--- src/rtl/parity_frame_serializer_if.sv ---
// ---------------------------------------------------------------------------
// parity_frame_serializer_if
//
// Purpose: bundles the load handshake and the serial output stream of the
// parity frame serializer so both sides connect through one port.
//
// Signals:
//   data_in      WIDTH  parallel word to send (upstream -> serializer)
//   load_valid   1      upstream has a word on data_in
//   load_ready   1      serializer can accept a word (it is idle)
//   out_bit      1      serial data, LSB first, then optional parity bit
//   bit_valid    1      out_bit carries a frame bit this cycle
//   frame_start  1      cycle carrying the first data bit
//   frame_end    1      cycle carrying the last frame bit
//   busy         1      a frame is in progress
//   state_dbg    2      current FSM state, for observation only
//
// Handshake: a word is transferred at a rising clock edge where both
// load_valid and load_ready are 1. load_valid is ignored while load_ready
// is 0, and load_ready depends only on the serializer state, never on
// load_valid, so upstream may hold load_valid high across frames.
//
// Modports:
//   master  upstream / stimulus side
//   slave   the serializer itself
// ---------------------------------------------------------------------------
interface parity_frame_serializer_if #(
    parameter int WIDTH = 8
);
    logic [WIDTH-1:0] data_in;
    logic             load_valid;
    logic             load_ready;
    logic             out_bit;
    logic             bit_valid;
    logic             frame_start;
    logic             frame_end;
    logic             busy;
    logic [1:0]       state_dbg;

    modport master (
        output data_in,
        output load_valid,
        input  load_ready,
        input  out_bit,
        input  bit_valid,
        input  frame_start,
        input  frame_end,
        input  busy,
        input  state_dbg
    );

    modport slave (
        input  data_in,
        input  load_valid,
        output load_ready,
        output out_bit,
        output bit_valid,
        output frame_start,
        output frame_end,
        output busy,
        output state_dbg
    );
endinterface

--- src/rtl/parity_frame_serializer.sv ---
// ---------------------------------------------------------------------------
// parity_frame_serializer
//
// Purpose: accepts a WIDTH-bit word and emits it serially, LSB first, one
// bit per clock, optionally followed by an even-parity bit. Frames are
// marked with frame_start / frame_end; at least one idle cycle separates
// consecutive frames.
//
// Parameters:
//   WIDTH      data bits per frame, legal range 2..32
//   PARITY_EN  1 appends an even-parity bit, 0 omits it
//
// Ports:
//   clk    input  single clock, all state updates on the rising edge
//   reset  input  synchronous active-high reset
//   bus    slave modport of parity_frame_serializer_if
//            (data_in, load_valid, load_ready, out_bit, bit_valid,
//             frame_start, frame_end, busy, state_dbg)
// ---------------------------------------------------------------------------
module parity_frame_serializer #(
    parameter int WIDTH     = 8,
    parameter bit PARITY_EN = 1'b1
) (
    input  logic                       clk,
    input  logic                       reset,
    parity_frame_serializer_if.slave   bus
);

    // Counter wide enough to index WIDTH bits, never narrower than one bit.
    localparam int CNT_W = (WIDTH > 1) ? $clog2(WIDTH) : 1;
    localparam logic [CNT_W-1:0] CNT_LAST = CNT_W'(WIDTH - 1);

    typedef enum logic [1:0] {
        IDLE   = 2'd0,
        SHIFT  = 2'd1,
        PARITY = 2'd2
    } state_t;

    state_t             state;
    state_t             state_next;
    logic [WIDTH-1:0]   shreg;
    logic [WIDTH-1:0]   shreg_next;
    logic               par;
    logic               par_next;
    logic [CNT_W-1:0]   cnt;
    logic [CNT_W-1:0]   cnt_next;

    logic               accept;
    logic               last_data;
    logic               load_ready;
    logic               out_bit;
    logic               bit_valid;
    logic               frame_start;
    logic               frame_end;
    logic               busy;

    // -----------------------------------------------------------------------
    // State register. Reset overrides any accept or shift in the same cycle.
    // -----------------------------------------------------------------------
    always_ff @(posedge clk) begin
        if (reset) begin
            state <= IDLE;
            shreg <= '0;
            par   <= 1'b0;
            cnt   <= '0;
        end else begin
            state <= state_next;
            shreg <= shreg_next;
            par   <= par_next;
            cnt   <= cnt_next;
        end
    end

    // -----------------------------------------------------------------------
    // Next-state and output decode.
    // -----------------------------------------------------------------------
    assign load_ready = (state == IDLE);
    assign accept     = bus.load_valid & load_ready;
    assign last_data  = (cnt == CNT_LAST);

    always_comb begin
        state_next  = state;
        shreg_next  = shreg;
        par_next    = par;
        cnt_next    = cnt;
        out_bit     = 1'b0;
        bit_valid   = 1'b0;
        frame_start = 1'b0;
        frame_end   = 1'b0;
        busy        = 1'b0;

        case (state)
            IDLE: begin
                if (accept) begin
                    // Parity is captured with the word so later changes on
                    // data_in cannot disturb the frame in flight.
                    shreg_next = bus.data_in;
                    par_next   = ^bus.data_in;
                    cnt_next   = '0;
                    state_next = SHIFT;
                end
            end

            SHIFT: begin
                out_bit     = shreg[0];
                bit_valid   = 1'b1;
                busy        = 1'b1;
                frame_start = (cnt == '0);
                shreg_next  = shreg >> 1;
                if (last_data) begin
                    // Park the counter at zero instead of letting it step
                    // past WIDTH-1 on non-power-of-two widths.
                    cnt_next = '0;
                    if (PARITY_EN) begin
                        state_next = PARITY;
                    end else begin
                        frame_end  = 1'b1;
                        state_next = IDLE;
                    end
                end else begin
                    cnt_next = cnt + CNT_W'(1);
                end
            end

            PARITY: begin
                out_bit    = par;
                bit_valid  = 1'b1;
                frame_end  = 1'b1;
                busy       = 1'b1;
                state_next = IDLE;
            end

            default: begin
                state_next = IDLE;
            end
        endcase
    end

    assign bus.load_ready  = load_ready;
    assign bus.out_bit     = out_bit;
    assign bus.bit_valid   = bit_valid;
    assign bus.frame_start = frame_start;
    assign bus.frame_end   = frame_end;
    assign bus.busy        = busy;
    assign bus.state_dbg   = state;

endmodule

--- src/flat_wrapper.sv ---
// flat-port wrapper written by rule: the top's interface ports become plain ports
module parity_frame_serializer_flat 
#(
    parameter int WIDTH     = 8,
    parameter bit PARITY_EN = 1'b1
)
  (clk, reset, bus_data_in, bus_load_valid, bus_load_ready, bus_out_bit, bus_bit_valid, bus_frame_start, bus_frame_end, bus_busy, bus_state_dbg);
  parity_frame_serializer_if #(.WIDTH(WIDTH)) bus_i ();
  input  logic clk;
  input  logic reset;
  input wire logic [$bits(bus_i.data_in)-1:0] bus_data_in;
  input wire logic [$bits(bus_i.load_valid)-1:0] bus_load_valid;
  output wire logic [$bits(bus_i.load_ready)-1:0] bus_load_ready;
  output wire logic [$bits(bus_i.out_bit)-1:0] bus_out_bit;
  output wire logic [$bits(bus_i.bit_valid)-1:0] bus_bit_valid;
  output wire logic [$bits(bus_i.frame_start)-1:0] bus_frame_start;
  output wire logic [$bits(bus_i.frame_end)-1:0] bus_frame_end;
  output wire logic [$bits(bus_i.busy)-1:0] bus_busy;
  output wire logic [$bits(bus_i.state_dbg)-1:0] bus_state_dbg;
  assign bus_i.data_in = bus_data_in;
  assign bus_i.load_valid = bus_load_valid;
  assign bus_load_ready = bus_i.load_ready;
  assign bus_out_bit = bus_i.out_bit;
  assign bus_bit_valid = bus_i.bit_valid;
  assign bus_frame_start = bus_i.frame_start;
  assign bus_frame_end = bus_i.frame_end;
  assign bus_busy = bus_i.busy;
  assign bus_state_dbg = bus_i.state_dbg;
  parity_frame_serializer #(.WIDTH(WIDTH), .PARITY_EN(PARITY_EN)) u_core (.clk(clk), .reset(reset), .bus(bus_i));
endmodule
--- config.mk ---
export PLATFORM = asap7
export DESIGN_NAME = parity_frame_serializer_flat
export DESIGN_NICKNAME = d
export VERILOG_FILES = /design/src/rtl/parity_frame_serializer_if.sv /design/src/rtl/parity_frame_serializer.sv /design/src/flat_wrapper.sv
export SDC_FILE = /design/constraint.sdc
export NUM_CORES = 1
export LEC_CHECK = 0
export ABC_AREA = 0
export BUFFER_PORTS_ARGS = -buffer_cell BUFx2_ASAP7_75t_R
export CAP_MARGIN = 5
export CORE_MARGIN = 1
export CORE_UTILIZATION = 51
export CORNER = TC
export CTS_BUF_LIST = BUFx8_ASAP7_75t_R
export DETAILED_ROUTE_END_ITERATION = 12
export PLACE_DENSITY = 0.81
export SLEW_MARGIN = 20
export SYNTH_ARGS = -nofsm -noshare
export SYNTH_HDL_FRONTEND = slang
export SYNTH_SLANG_ARGS = --single-unit
--- constraint.sdc ---
# times in ps, capacitances in fF
create_clock -name clk -period 190 [get_ports clk]
set_input_delay 0 -clock clk [delete_from_list [all_inputs] [get_ports clk]]
set_output_delay 0 -clock clk [all_outputs]
set_load 2 [all_outputs]
## Word-level counts from Yosys, hierarchy flattened

Index checks and enable logic that the tools add are counted.

- Bits in registers: 14
- Input port bits: 11
- Word-level logic and storage cells: 31

- $add $sub $neg: 1
- Eq/ne operators: 5
- Mux-type cells: 12
- Bitwise logic cells: 1
- Reduce and logical (&&, ||, !) cells: 8

Operators by type and width:

| operator | count |
|---|---|
| one-hot mux 8 bit (2 select lines) | 1 |
| two-way mux 8 bit | 1 |
| XOR reduction 8 bit | 1 |
| two-way mux 3 bit | 2 |
| one-hot mux 3 bit (2 select lines) | 1 |
| AND reduction 2 bit | 3 |
| two-way mux 2 bit | 2 |
| inequality test 2 x 1 -> 1 bit, second input constant | 2 |
| one-hot mux 2 bit (2 select lines) | 1 |
| adder 3 x 1 -> 3 bit, second input constant | 1 |
| equality test 3 bit, second input constant | 1 |
| logical NOT 3 bit | 1 |
| two-way mux 1 bit | 3 |
| equality test 2 x 1 -> 1 bit, second input constant | 1 |
| equality test 2 bit, second input constant | 1 |
| logical NOT 2 bit | 1 |
| one-hot mux 1 bit (2 select lines) | 1 |
| nonzero test 2 bit | 1 |
| OR reduction 2 bit | 1 |
| bitwise AND 1 bit | 1 |

## Longest topological paths before layout

- Depth after elaboration: 4
- Gate-level depth with buffers: 6
- Gate-level depth less buffers: 4

## Worst setup path after synthesis

Ideal clock, no wire load.

- Kind: register to register
- Start point: register u_core.state[0], in the netlist u_core.bus.state_dbg[0]
- End point: register u_core.shreg[0]
- Arrival: 185.4 ps
- Required time: 169.8 ps
- Path slack: -15.6 ps
- Stages on the path, launching flop included: 5
- Period minus slack after synthesis: 205.6 ps
- Cells stage by stage: DFFHQNx1 > INVx3 > OAI21x1 > BUFx6f > OA211x2

- Word-level cells in the longest chain between the ends: 4

RTL lines:

| element | line | text |
|---|---|---|
| from (decl) | parity_frame_serializer.sv:39 | `state_t state;` |
| from (signal assigned) | parity_frame_serializer.sv:67 | `state <= state_next;` |
| logical NOT 2 bit | parity_frame_serializer.sv:77, parity_frame_serializer.sv:92 |  |
| bitwise AND 1 bit | parity_frame_serializer.sv:78 | `assign accept = bus.load_valid & load_ready;` |
| inequality test 2 x 1 -> 1 bit (no source line) | n/a |  |
| AND reduction 2 bit (no source line) | n/a |  |
| to (signal assigned) | parity_frame_serializer.sv:68 | `shreg <= shreg_next;` |
| to (decl) | parity_frame_serializer.sv:41 | `logic [WIDTH-1:0] shreg;` |

Parallel ways exist; a longest one is shown, timed or not.
A chain may end at the register's enable or synchronous reset.

## Final worst setup path

- Start point: register u_core.state[1], in the netlist u_core.bus.state_dbg[1]
- End point: output port bus_out_bit

- Word-level cells in the longest chain between the ends: 2

RTL lines:

| element | line | text |
|---|---|---|
| equality test 2 bit or equality test 2 x 1 -> 1 bit (tied branches) | parity_frame_serializer.sv:92 | `case (state)` |
| one-hot mux 1 bit (2 select lines) (*) | parity_frame_serializer.sv:92 |  |
| to (decl) | flat_wrapper.sv:14 | `output wire logic [$bits(bus_i.out_bit)-1:0] bus_out_bit;` |

Mark *: on every way between the ends. The rest lies on a longest branch, timed or not.

==> impl_metrics.json <==
{
  "status": "finished, violations left",
  "violations": "negative setup slack",
  "placed_cell_area_um2": 14.49,
  "h-tree-depth": 1,
  "cts_inserted_buffers": 3,
  "critical_path_class": "register to primary output",
  "fillers": 107,
  "drive_gt1_share_pct": 48.46,
  "syn_inst": 97,
  "path_common_cell": "BUFx3",
  "cp_data_required_time_ps": 190,
  "wire_per_inst_um": 1.488,
  "fin_cells": 164,
  "worstHoldEndpoint": "u_core.shreg[7]$_SDFFE_PP0P_",
  "die-area_um2": 46.49,
  "netlist.area_leader.share_pct": 34.48,
  "start_kind": "register",
  "slowest_delay_ps": 67,
  "ys_seq_elements": 14,
  "pre_cts_ws_ps": 3.547,
  "cts_root_buffer": "BUFx8",
  "yosys_warnings": 1,
  "syn-cell-area_um2": 11.84,
  "via_per_inst": 5.915,
  "yosysTopAreaCell": "DFFHQNx1",
  "start_util_pct": 54.28,
  "fp.dieW_um": 6.818,
  "worstPathArrival_ps": 198,
  "routabilityCongestion": 0.4638,
  "p_comb_share_pct": 28.1,
  "worstPathMaxFanout": 4,
  "hp-start": "bus_data_in[7]",
  "vdd_drop_max_mv": 7.334,
  "slew_viol_final": 0,
  "synth_nets": 108,
  "rr_startpoint": "u_core.bus.state_dbg[1]$_SDFFE_PP0P_",
  "p_seq_share_pct": 40.1,
  "synth_common_cells": "DFFHQNx1 (14), INVx1 (14), NAND2x1 (11)",
  "fin_skew_ps": 1.036,
  "p_sw_share_pct": 24.74,
  "p_leak_nw": 15.64,
  "ff2ff_path_depth": 6,
  "area_delta_synth_final_pct": 39.78,
  "synth.avg_cell_area_um2": 0.1221,
  "final.min_clock_period_ps": 197.9,
  "p_clk_share_pct": 31.8,
  "synth_area_leaders": "DFFHQNx1 (34%), XNOR2x2 (9.5%), OA211x2 (8.9%)",
  "path_clk_slew_ps": 12,
  "place_inst": 152,
  "rsz0062_at_grt": "true",
  "finalCritPeriodShare_pct": 104.2,
  "synthDistinctLibCells": 20,
  "fin_area_um2": 16.55,
  "cts_buffer_depth": 2,
  "num_rows": 17,
  "relSlewSlack_pct": 79.12,
  "cts_tree": "done",
  "diodes": 0,
  "power.density_nw_per_um2": 15490,
  "hpwl_um": 158.7,
  "drt_iter0_markers": 15,
  "cpMaxStageDelayCell": "DFFHQNx1",
  "finalSetupViolCount": 15,
  "crit_chain": "BUFx3 -> INVx3 -> NAND2x2 -> OAI22x1 -> BUFx3",
  "yosysSeqAreaShare_pct": 34.48,
  "groute.usage.overall_pct": 6.947,
  "io_buffer_count": 18,
  "cts.sinks": 14,
  "synth_ff_type": "DFFHQNx1",
  "post-route-util_pct": 75.87,
  "grt_pass1_wl_um": 387,
  "fmax_ghz": 5.053,
  "timing.reg2reg.setup_slack_ps": -7,
  "vias": 970,
  "hold_viol": 0,
  "internal-power_w": 0.0001929,
  "drv_cap": 0,
  "grt_pass1_vias": 910,
  "ant_nets": 0,
  "r2r_end": "u_core.par$_SDFFE_PP0P_",
  "endpoint_kind": "primary output",
  "synthArstFlopShare_pct": 0,
  "setup_ws_ps": -7.905,
  "tightest_slew_ps": 66.81,
  "clock_latency_ps": 43,
  "dr.pass1.iters": 2,
  "die_h_um": 6.818,
  "core_area_um2": 21.81,
  "layout.nets": 143,
  "gr-total-overflow": 0,
  "hold_path_class": "input port to register",
  "ios": 19,
  "wl_um": 244,
  "power.switching_w": 0.00006341,
  "whs_path_depth": 3,
  "drc_errors": 0,
  "grt_max_degree": 12
}
==> cell type report <==
type / count / area (um2) / share of cell area [%]
multi-input combinational: 61 / 6.663 / 40.26
clock buffer: 3 / 0.5249 / 3.172
sequential: 14 / 4.082 / 24.67
tap: 34 / 0.9914 / 5.991
timing repair buffer: 37 / 3.572 / 21.59
inverter: 15 / 0.7144 / 4.317
==> metal layers <==
| metal | GRT usage, % | routed length, um |
|---|---|---|
| M7 | 0 | 0 |
| M6 | 0 | 0 |
| M5 | 2.634 | 10 |
| M4 | 3.146 | 30 |
| M3 | 12.87 | 111 |
| M2 | 15.58 | 91 |
==> sequential cells by signal, indices dropped and copies added, names as in the netlist <==
register / cells
u_core.shreg: 8
u_core.cnt: 3
u_core.bus.state_dbg: 2
u_core.par: 1
==> cell families (layout without fill, tap and decap cells) <==
group           after synthesis  after routing  synth area share [%]
compound gates               26             26                 23.77
xor+xnor                      7              7                 9.483
buf+inv                      22             55                 11.21
flops                        14             14                 34.48
simple gates                 28             28                 21.06
==> metrics by stage <==
stage	total power, W	hold WS [ps]	TNS (ps)
floorplan	0.0001514	-5.291	-137.2
global placement	0.0001668	20.17	0
detailed placement	0.0001673	20.76	0
CTS	0.0002538	1.920	-37.36
global route	0.0002627	2.326	-145.2
finish	0.0002563	1.838	-74.85
==> cell usage in the layout (no fill, tap or decap), types with 2 or more instances in the layout <==
cell type / n
BUFx8: 3
DFFHQNx1: 14
OAI21x1: 3
AOI21x1: 3
NAND2x1: 10
OR3x1: 3
OA211x2: 9
BUFx3: 14
BUFx2: 15
INVx1: 13
AND2x2: 2
AND3x1: 10
AO21x1: 8
XNOR2x2: 7
BUFx6f: 6
INVx3: 2
==> power by group through the flow <==
| stage | clock [W] | combinational [W] | sequential, W |
|---|---|---|---|
| after CTS | 0.0000817 | 0.0000693 | 0.000103 |
| after floorplan | 0 | 0.0000481 | 0.000103 |
| after detailed placement | 0 | 0.0000626 | 0.000105 |
| after global routing | 0.0000852 | 0.0000744 | 0.000103 |
| final | 0.0000816 | 0.0000720 | 0.000103 |
| after global placement | 0 | 0.0000622 | 0.000105 |
==> critical path, delay by kind of cell, from the launching register on <==
kind | cells | cell delay (ps)
buf+inv | 3 | 60
simple gates | 1 | 14
compound gates | 1 | 14
flops | 1 | 67
==> what timing repair did <==
| action | CTS | global route |
|---|---|---|
| cloned | 0 | 1 |
| pin swaps | 8 | 2 |
| resized for setup | 12 | 3 |
| hold buffers | 3 | 0 |
| setup buffers | 4 | 1 |
| endpoints found under the hold margin | 4 | 0 |
| endpoints found under the setup margin | 5 | 15 |
==> worst max path at each step <==
stage / slack [ps] / depth (start not counted) / to / from
3_5_place_dp: 4 / 4 / u_core.shreg[5]$_SDFFE_PP0P_ / u_core.bus.state_dbg[1]$_SDFFE_PP0P_
5_1_grt: -14 / 5 / bus_out_bit / u_core.bus.state_dbg[1]$_SDFFE_PP0P_
6_report: -8 / 5 / bus_out_bit / u_core.bus.state_dbg[1]$_SDFFE_PP0P_
2_1_floorplan: -14 / 4 / u_core.cnt[0]$_SDFFE_PP0P_ / u_core.bus.state_dbg[0]$_SDFFE_PP0P_
3_3_place_gp: 4 / 5 / u_core.cnt[2]$_SDFFE_PP0P_ / u_core.bus.state_dbg[0]$_SDFFE_PP0P_
4_1_cts: -6 / 5 / bus_out_bit / u_core.bus.state_dbg[1]$_SDFFE_PP0P_
Power figures use the tool's default switching activity.
